--- src/rtl/cam_capture_rgb444.sv ---
// Camera capture stage: pairs OV7670 RGB444 bytes into 12-bit pixels and writes them
// row-aligned into a H_PIXELS x V_PIXELS frame buffer, flagging framing errors.
module cam_capture_rgb444 #(
  parameter int H_PIXELS = 160,
  parameter int V_PIXELS = 120,
  parameter int AW       = 15,
  parameter int DW       = 12
) (
  input  logic          clk,
  input  logic          rst,
  input  logic          CAM_vsync,
  input  logic          CAM_href,
  input  logic [7:0]    CAM_px_data,
  output logic [AW-1:0] DP_RAM_addr_in,
  output logic [DW-1:0] DP_RAM_data_in,
  output logic          DP_RAM_regW,
  output logic          frame_done,
  output logic          err_half_px,
  output logic          err_overrun
);

  localparam int CW = $clog2(H_PIXELS + 1);
  localparam int RW = $clog2(V_PIXELS + 1);
  localparam logic [CW-1:0] LP_COL_MAX  = CW'(H_PIXELS);
  localparam logic [RW-1:0] LP_ROW_MAX  = RW'(V_PIXELS);
  localparam logic [AW-1:0] LP_ROW_STEP = AW'(H_PIXELS);
  localparam logic [CW-1:0] LP_COL_ONE  = {{(CW-1){1'b0}}, 1'b1};
  localparam logic [RW-1:0] LP_ROW_ONE  = {{(RW-1){1'b0}}, 1'b1};

  typedef enum logic [1:0] {
    ST_IDLE   = 2'd0,
    ST_VBLANK = 2'd1,
    ST_BYTE1  = 2'd2,
    ST_BYTE2  = 2'd3
  } state_t;

  state_t        r_state;
  logic [CW-1:0] r_col;
  logic [RW-1:0] r_row;
  logic [AW-1:0] r_base;
  logic [3:0]    r_red;
  logic          r_line_seen;

  logic          w_col_ok;
  logic          w_row_ok;
  logic          w_row_any;
  logic [AW-1:0] w_px_addr;

  assign w_col_ok  = (r_col < LP_COL_MAX);
  assign w_row_ok  = (r_row < LP_ROW_MAX);
  assign w_row_any = (r_row != {RW{1'b0}});
  assign w_px_addr = r_base + {{(AW-CW){1'b0}}, r_col};

  // Capture FSM: byte pairing, row/column tracking and the registered write port.
  always_ff @(posedge clk or negedge rst) begin
    if (!rst) begin
      r_state        <= ST_IDLE;
      r_col          <= {CW{1'b0}};
      r_row          <= {RW{1'b0}};
      r_base         <= {AW{1'b0}};
      r_red          <= 4'h0;
      r_line_seen    <= 1'b0;
      DP_RAM_addr_in <= {AW{1'b0}};
      DP_RAM_data_in <= {DW{1'b0}};
      DP_RAM_regW    <= 1'b0;
      frame_done     <= 1'b0;
      err_half_px    <= 1'b0;
      err_overrun    <= 1'b0;
    end else begin
      DP_RAM_regW <= 1'b0;
      frame_done  <= 1'b0;
      case (r_state)
        ST_IDLE: begin
          if (CAM_vsync) begin
            r_state <= ST_VBLANK;
          end else begin
            r_state <= ST_IDLE;
          end
        end

        ST_VBLANK: begin
          if (!CAM_vsync) begin
            r_row       <= {RW{1'b0}};
            r_col       <= {CW{1'b0}};
            r_base      <= {AW{1'b0}};
            r_line_seen <= 1'b0;
            r_state     <= ST_BYTE1;
          end else begin
            r_state <= ST_VBLANK;
          end
        end

        ST_BYTE1: begin
          if (CAM_vsync) begin
            frame_done <= w_row_any;
            r_state    <= ST_VBLANK;
          end else if (CAM_href) begin
            r_red       <= CAM_px_data[3:0];
            r_line_seen <= 1'b1;
            r_state     <= ST_BYTE2;
          end else if (r_line_seen) begin
            // First idle sample after a line with data: advance to the next row.
            r_line_seen <= 1'b0;
            r_col       <= {CW{1'b0}};
            if (w_row_ok) begin
              r_row  <= r_row + LP_ROW_ONE;
              r_base <= r_base + LP_ROW_STEP;
            end else begin
              r_row <= r_row;
            end
            r_state <= ST_BYTE1;
          end else begin
            r_state <= ST_BYTE1;
          end
        end

        ST_BYTE2: begin
          if (CAM_vsync) begin
            r_red       <= 4'h0;
            err_half_px <= 1'b1;
            frame_done  <= w_row_any;
            r_state     <= ST_VBLANK;
          end else if (CAM_href) begin
            if (w_col_ok && w_row_ok) begin
              DP_RAM_data_in <= DW'({r_red, CAM_px_data});
              DP_RAM_addr_in <= w_px_addr;
              DP_RAM_regW    <= 1'b1;
            end else begin
              err_overrun <= 1'b1;
            end
            if (w_col_ok) begin
              r_col <= r_col + LP_COL_ONE;
            end else begin
              r_col <= r_col;
            end
            r_state <= ST_BYTE1;
          end else begin
            // Line ended on a lone byte1: drop it and still realign to the next row.
            r_red       <= 4'h0;
            err_half_px <= 1'b1;
            r_line_seen <= 1'b0;
            r_col       <= {CW{1'b0}};
            if (w_row_ok) begin
              r_row  <= r_row + LP_ROW_ONE;
              r_base <= r_base + LP_ROW_STEP;
            end else begin
              r_row <= r_row;
            end
            r_state <= ST_BYTE1;
          end
        end

        default: begin
          r_state <= ST_IDLE;
        end
      endcase
    end
  end

endmodule
--- config.mk ---
export PLATFORM = asap7
export DESIGN_NAME = cam_capture_rgb444
export DESIGN_NICKNAME = d
export VERILOG_FILES = /design/src/rtl/cam_capture_rgb444.sv
export SDC_FILE = /design/constraint.sdc
export NUM_CORES = 1
export LEC_CHECK = 0
export BUFFER_PORTS_ARGS = -buffer_cell BUFx2_ASAP7_75t_R
export CAP_MARGIN = 25
export CORE_MARGIN = 1.2
export CORE_UTILIZATION = 44
export CORNER = BC
export CTS_CLUSTER_SIZE = 10
export DETAILED_ROUTE_END_ITERATION = 8
export HOLD_SLACK_MARGIN = 2.0
export SLEW_MARGIN = 10
export SYNTH_ARGS = -nofsm -noshare
export SYNTH_HDL_FRONTEND = slang
export SYNTH_SLANG_ARGS = --single-unit
--- constraint.sdc ---
# times in ps, capacitances in fF
create_clock -name clk -period 555 [get_ports clk]
set_input_delay 27.75 -clock clk [delete_from_list [all_inputs] [get_ports clk]]
set_output_delay 27.75 -clock clk [all_outputs]
set_load 2 [all_outputs]
==> run summary, run 1 <==
final count of hold timing violations = 0
M4 WL = 71 um
Synth cell types = 39
H-tree Lvls = 3
Congestion Overflow GR = 0
GRT Util Overall = 0.06206
max incr delay on CP = 79 ps
grt peak-use layer = M2
Initial Utilization = 0.4609
crit end category = flop
syn avg cell area = 0.1490 um^2
CTS tree = built
cell with the most instances after synthesis = DFFASRHQNx1
post-route minimum period = 264.2 ps
Slowest-stage cell, CP = DFFASRHQNx1
Critical Path RT = 587 ps
Reg2Reg Setup Slack = 291 ps
share of the synthesized area in the top cell type = 0.4771
Hold Slack = 4.812 ps
WP buf/inv = 1
via count = 3148
Final Instance Count excl. Fillers = 515
DRC Markers = 0
Port Buffers = 42
Worst VDD drop = 3517 uV
routed len/inst = 1.645 um
M3 routed WL = 389 um
worst min-delay path class = in -> reg
Worst-path clk slew = 25 ps
M2 Use GR = 0.1489
P_leak = 27.42 nW
Max Clock Freq = 3.786 GHz
routed wire length = 847 um
Fin Setup TNS = 0 ps
Die H = 13.07 um
M4 Use GR = 0.02395
YS warnings = 1
Gates resized, CTS repair = 0
dpl cells = 498
die area = 170.7 um^2
final instance area = 57.69 um^2
IO Count = 43
Post-synth ARST share = 1.000
row count = 38
initial DRC count = 98
nets@finish = 446
area leader, netlist = DFFASRHQNx1
share of cells above drive strength 1 = 0.3462
Syn Inst Count = 336
Via density = 6.113
post-DP HPWL = 598.9 um
gpl congestion = 0.5229
Setup CP Type = reg -> reg
type of element launching the critical path = flop
fin crit share = 0.4760
Num CTS Buffers = 9
vias in the first global route = 2872
synth top area cells = DFFASRHQNx1 48%, AO21x1 4.4%, INVx1 4.3%
ant diodes = 0
critical-path maximum fanout = 31
leading register cell type out of synthesis = DFFASRHQNx1
largest net degree at the start of global routing = 64
Final Skew = 3.940 ps
crit path DAT = 296 ps
Pwr Density = 8619 nW/um^2
Largest delay share family, worst path = simple AND/OR/NAND/NOR gates
sequential cell area fraction in the yosys report = 0.4771
fin. max-slew vios = 0
Die X = 13.07 um
DRT M2 WL = 367 um
worst-path cell chain = OR4x2, OR2x2, INVx6, OA211x2, AO21x1
post-CTS setup buffers = 0
root buf cell = BUFx2
Post-DP Area = 56.10 um^2
core area = 108.6 um^2
# Max-Cap Violations = 0
worst-margin pin slew = 209.1 ps
top cells by count, synth = 63 x DFFASRHQNx1, 49 x INVx1, 25 x AO21x1
run status = completed
Worst-Skew Late Latency = 46 ps
Mapped Area = 50.05 um^2
first-pass GRT wire length = 1354 um
Max Buffers Root-to-Sink = 2
post-synthesis register bit count = 63
relative slew slack = 0.3466
Layout area overhead = 15.26%
grt M3 use = 0.1144
RSZ-0062 raised after global routing = no
Final ANT Viol Nets = 0
Clock Sinks = 63
drt first pass iters = 2
setup violators final = 0
-- power breakdown --
| part | internal, mW | total, mW | switching, mW |
|---|---|---|---|
| sequential | 0.182 | 0.218 | 0.0360 |
| combinational | 0.0867 | 0.163 | 0.0758 |
| clock | 0.0522 | 0.117 | 0.0648 |
-- routing by layer --
metal / vias up / part of all wire
M1: 1233 / -
M2: 1774 / 0.43
M3: 115 / 0.46
M4: 26 / 0.084
M5: 0 / 0.022
M6: 0 / 0
M7: - / 0
-- path summary, 6_finish.rpt --
check	startpoint	to	cells past startpoint
max	r_state[1]$_DFF_PN0_	DP_RAM_addr_in[11]$_DFFE_PN0P_	5
min	CAM_px_data[4]	DP_RAM_data_in[4]$_DFFE_PN0P_	3
max reg2reg	r_state[1]$_DFF_PN0_	DP_RAM_addr_in[11]$_DFFE_PN0P_	5
min reg2reg	err_overrun$_DFFE_PN0P_	err_overrun$_DFFE_PN0P_	1
max in group asynchronous	rst	r_col[4]$_DFFE_PN0P_	1
min in group asynchronous	rst	DP_RAM_addr_in[14]$_DFFE_PN0P_	1
-- cells by family (layout without fill, tap and decap cells) --
kind of cell | count (synthesis) | after routing | synth area share
AO/OA/AOI/OAI | 91 | 91 | 0.1931
XOR/XNOR | 18 | 18 | 0.05768
buffers and inverters | 69 | 110 | 0.08535
flip-flops | 63 | 63 | 0.4771
other | 1 | 63 | 0.0008739
AND/OR/NAND/NOR | 94 | 94 | 0.1858
-- per-stage QoR --
| stage | power [mW] | setup slack [ps] | utilization |
|---|---|---|---|
| 2_1_floorplan | 0.3545 | 355.0 | - |
| 3_3_place_gp | 0.3842 | 302.1 | 0.5166 |
| 3_5_place_dp | 0.3859 | 299.5 | 0.5166 |
| 4_1_cts | 0.5015 | 292.5 | 0.5313 |
| 5_1_grt | 0.5159 | 283.4 | 0.5313 |
| 6_report | 0.4973 | 290.8 | 0.5313 |
-- worst reg2reg max path, stage by stage, from the launching register on --
cell         delay, ps
DFFASRHQNx1         79
OR4x2               56
OR2x2               44
INVx6               32
OA211x2             28
AO21x1              11
-- cell type report --
class                           instances  area [um^2]
Clock buffer                           12        1.196
Tap cell                               76        2.216
Inverter                               51        2.333
Fill cell                             613        50.90
Multi-Input combinational cell        203        21.86
Timing Repair Buffer                   43        3.135
Clock inverter                          4       0.3208
Sequential cell                        63        23.88
Tie cell                               63        2.756
-- sequential cells by signal (all words and copies together), names as in the netlist --
name,flops
DP_RAM_addr_in,15
err_half_px,1
DP_RAM_regW,1
err_overrun,1
r_red,4
r_base,10
r_col,8
r_line_seen,1
r_row,7
r_state,2
DP_RAM_data_in,12
frame_done,1
-- placed cells by master (no fill, tap or decap), types with 13 or more instances in the layout --
cell type and instances:
AND2x2 19, AND3x1 13, AO21x1 25, BUFx2 53, DFFASRHQNx1 63, INVx1 49, OA21x2 21, OAI21x1 15
OR3x1 18, TIEHIx1 63
-- repair_timing --
action / CTS / global route
setup endpoints to repair: 0 / 0
hold buffers: 1 / 0
endpoints found under the hold margin: 2 / 0
(Power assumes the default switching activity.)
==> run 2: changes to the inputs <==
--- a/config.mk
+++ b/config.mk
@@ -13,6 +13,7 @@
 export CTS_CLUSTER_SIZE = 10
 export DETAILED_ROUTE_END_ITERATION = 8
 export HOLD_SLACK_MARGIN = 2.0
+export PLACE_DENSITY = 0.67
 export SLEW_MARGIN = 10
 export SYNTH_ARGS = -nofsm -noshare
 export SYNTH_HDL_FRONTEND = slang
==> constraint.sdc (replaced) <==
# times in ps, capacitances in fF
create_clock -name clk -period 212 [get_ports clk]
set_input_delay 10.6 -clock clk [delete_from_list [all_inputs] [get_ports clk]]
set_output_delay 10.6 -clock clk [all_outputs]
set_load 2 [all_outputs]
==> run 2 against run 1 <==
Effect of this change:
- sequential share of layout area decreased by 2.8 points
- power increased to 2.9 times the previous value
- core utilization increased by 3.9 points
- final cell count up 8.9%
- die area stayed put
- combinational power rose to 3.1 times the previous value
- global-route usage up 0.35 points
- non-clock buffer count is 46 higher
- wire length is 1.9% higher
- sequential power is 140% higher
- largest cell class unchanged
==> run summary, run 2 (synthesis results as in run 1) <==
run status = completed
Worst-Skew Late Latency = 45 ps
gpl congestion = 0.5691
crit end category = flop
core area = 108.6 um^2
Critical Path RT = 243 ps
Worst-path clk slew = 22 ps
GRT Util Overall = 0.06560
crit path DAT = 238 ps
R2R cell count = 6
relative slew slack = 0.7301
worst min-delay path class = in -> reg
via count = 3429
Gates resized, CTS repair = 0
drt first pass iters = 4
max incr delay on CP = 53 ps
routed wire length = 863 um
critical-path maximum fanout = 18
Fin Setup TNS = 0 ps
fin. max-slew vios = 0
CTS tree = built
H-tree Lvls = 3
sw frac = 0.3205
Final Skew = 3.899 ps
P_leak = 31.50 nW
M4 WL = 83 um
Port Buffers = 42
ant diodes = 0
leading cell type in the layout, fill and taps excluded = BUFx2
Sequential Power Share = 0.373
initial DRC count = 64
Layout area overhead = 23.74%
fin crit share = 0.9752
number of flip-flops in the largest register = 15
Max Clock Freq = 4.837 GHz
Finished Core Util = 0.5704
Final ANT Viol Nets = 0
Via density = 6.112
DRC Markers = 0
commonest non-fill, non-tap cells in the layout = 76 x BUFx2, 63 x DFFASRHQNx1, 63 x TIEHIx1
Slowest-stage cell, CP = DFFASRHQNx1
Clock Sinks = 63
first-pass GRT wire length = 1455 um
# Max-Cap Violations = 0
Top Layer Used = M5
post-route minimum period = 206.7 ps
DRT M2 WL = 355 um
RSZ-0062 raised after global routing = no
largest net degree at the start of global routing = 38
setup violators final = 0
Hold Crit Depth = 5
combinational power share = 0.357
vias in the first global route = 3187
biggest regs = DP_RAM_addr_in: 15 flops, DP_RAM_data_in: 12 flops, r_base: 10 flops
post-CTS setup buffers = 0
routed len/inst = 1.538 um
share of cells above drive strength 1 = 0.4082
Num CTS Buffers = 9
nets@finish = 492
Congestion Overflow GR = 0
Initial Utilization = 0.4609
row count = 38
most flop-heavy register = DP_RAM_addr_in
switching pwr = 458.0 uW
Worst VDD drop = 9172 uV
worst-path cell chain = OR4x1, NAND2x2, OR2x2, BUFx3, AND2x2, AO21x1
worst-margin pin slew = 86.38 ps
Die X = 13.07 um
die area = 170.7 um^2
post-DP HPWL = 641.5 um
Setup CP Type = reg -> reg
root buf cell = BUFx2
IO Count = 43
Int Power = 970.9 uW
clock share of power = 0.270
Max Buffers Root-to-Sink = 2
Die H = 13.07 um
final count of hold timing violations = 0
type of element launching the critical path = flop
Pwr Density = 23070 nW/um^2
M3 routed WL = 402 um
==> run 2: cell type report <==
type	instances	area (um^2)
timing repair buffer	89	6.882
tie	63	2.756
tap	76	2.216
multi-input combinational	203	21.86
sequential	63	23.88
fill	529	46.66
clock buffer	16	2.012
inverter	51	2.333
==> run 2: critical path, delay by kind of cell, from the launching register on <==
family,cells,cell delay (ps)
AO/OA/AOI/OAI,1,11
buffers and inverters,1,26
flip-flops,1,53
AND/OR/NAND/NOR,4,98
==> run 2: per-stage QoR <==
stage,setup WS (ps),cells,power [mW],hold WS [ps],instance area (um^2)
after global routing,0.5356,561,1.483,4.292,61.94
after CTS,6.726,559,1.438,2.086,61.79
after floorplan,11.99,398,0.9279,-6.304,52.77
after global placement,14.39,521,1.043,25.59,58.17
final,5.262,561,1.429,5.401,61.94
after detailed placement,10.86,521,1.048,25.91,58.17
==> run 2: worst paths after layout <==
check / slack, ps / from / endpoint
worst max-delay path: 5 / r_row[6]$_DFFE_PN0P_ / DP_RAM_addr_in[13]$_DFFE_PN0P_
worst min-delay path: 5 / CAM_href / r_line_seen$_DFFE_PN0P_
worst max register to register: 5 / r_row[6]$_DFFE_PN0P_ / DP_RAM_addr_in[13]$_DFFE_PN0P_
worst min register to register: 38 / err_overrun$_DFFE_PN0P_ / err_overrun$_DFFE_PN0P_
max in group asynchronous: 165 / rst / r_base[10]$_DFFE_PN0P_
min in group asynchronous: 10 / rst / DP_RAM_data_in[0]$_DFFE_PN0P_
==> run 2: layer usage <==
layer / global-route usage / vias to the layer above
M6: 0 / 0
M3: 0.1217 / 166
M2: 0.1576 / 1908
M7: 0 / -
M1: - / 1325
M4: 0.02395 / 30
M5: 0.02002 / 0
==> run 2: repair_timing <==
item | CTS | global route
hold buffers | 22 | 2
setup endpoints to repair | 0 | 0
hold endpoints to repair | 42 | 2
==> run 2: power by group through the flow <==
| stage | registers, mW | clock network (mW) | logic [mW] |
|---|---|---|---|
| after floorplan | 0.536 | 0 | 0.392 |
| after global placement | 0.543 | 0 | 0.500 |
| after detailed placement | 0.544 | 0 | 0.504 |
| after CTS | 0.533 | 0.391 | 0.514 |
| after global routing | 0.539 | 0.406 | 0.538 |
| final | 0.532 | 0.386 | 0.511 |
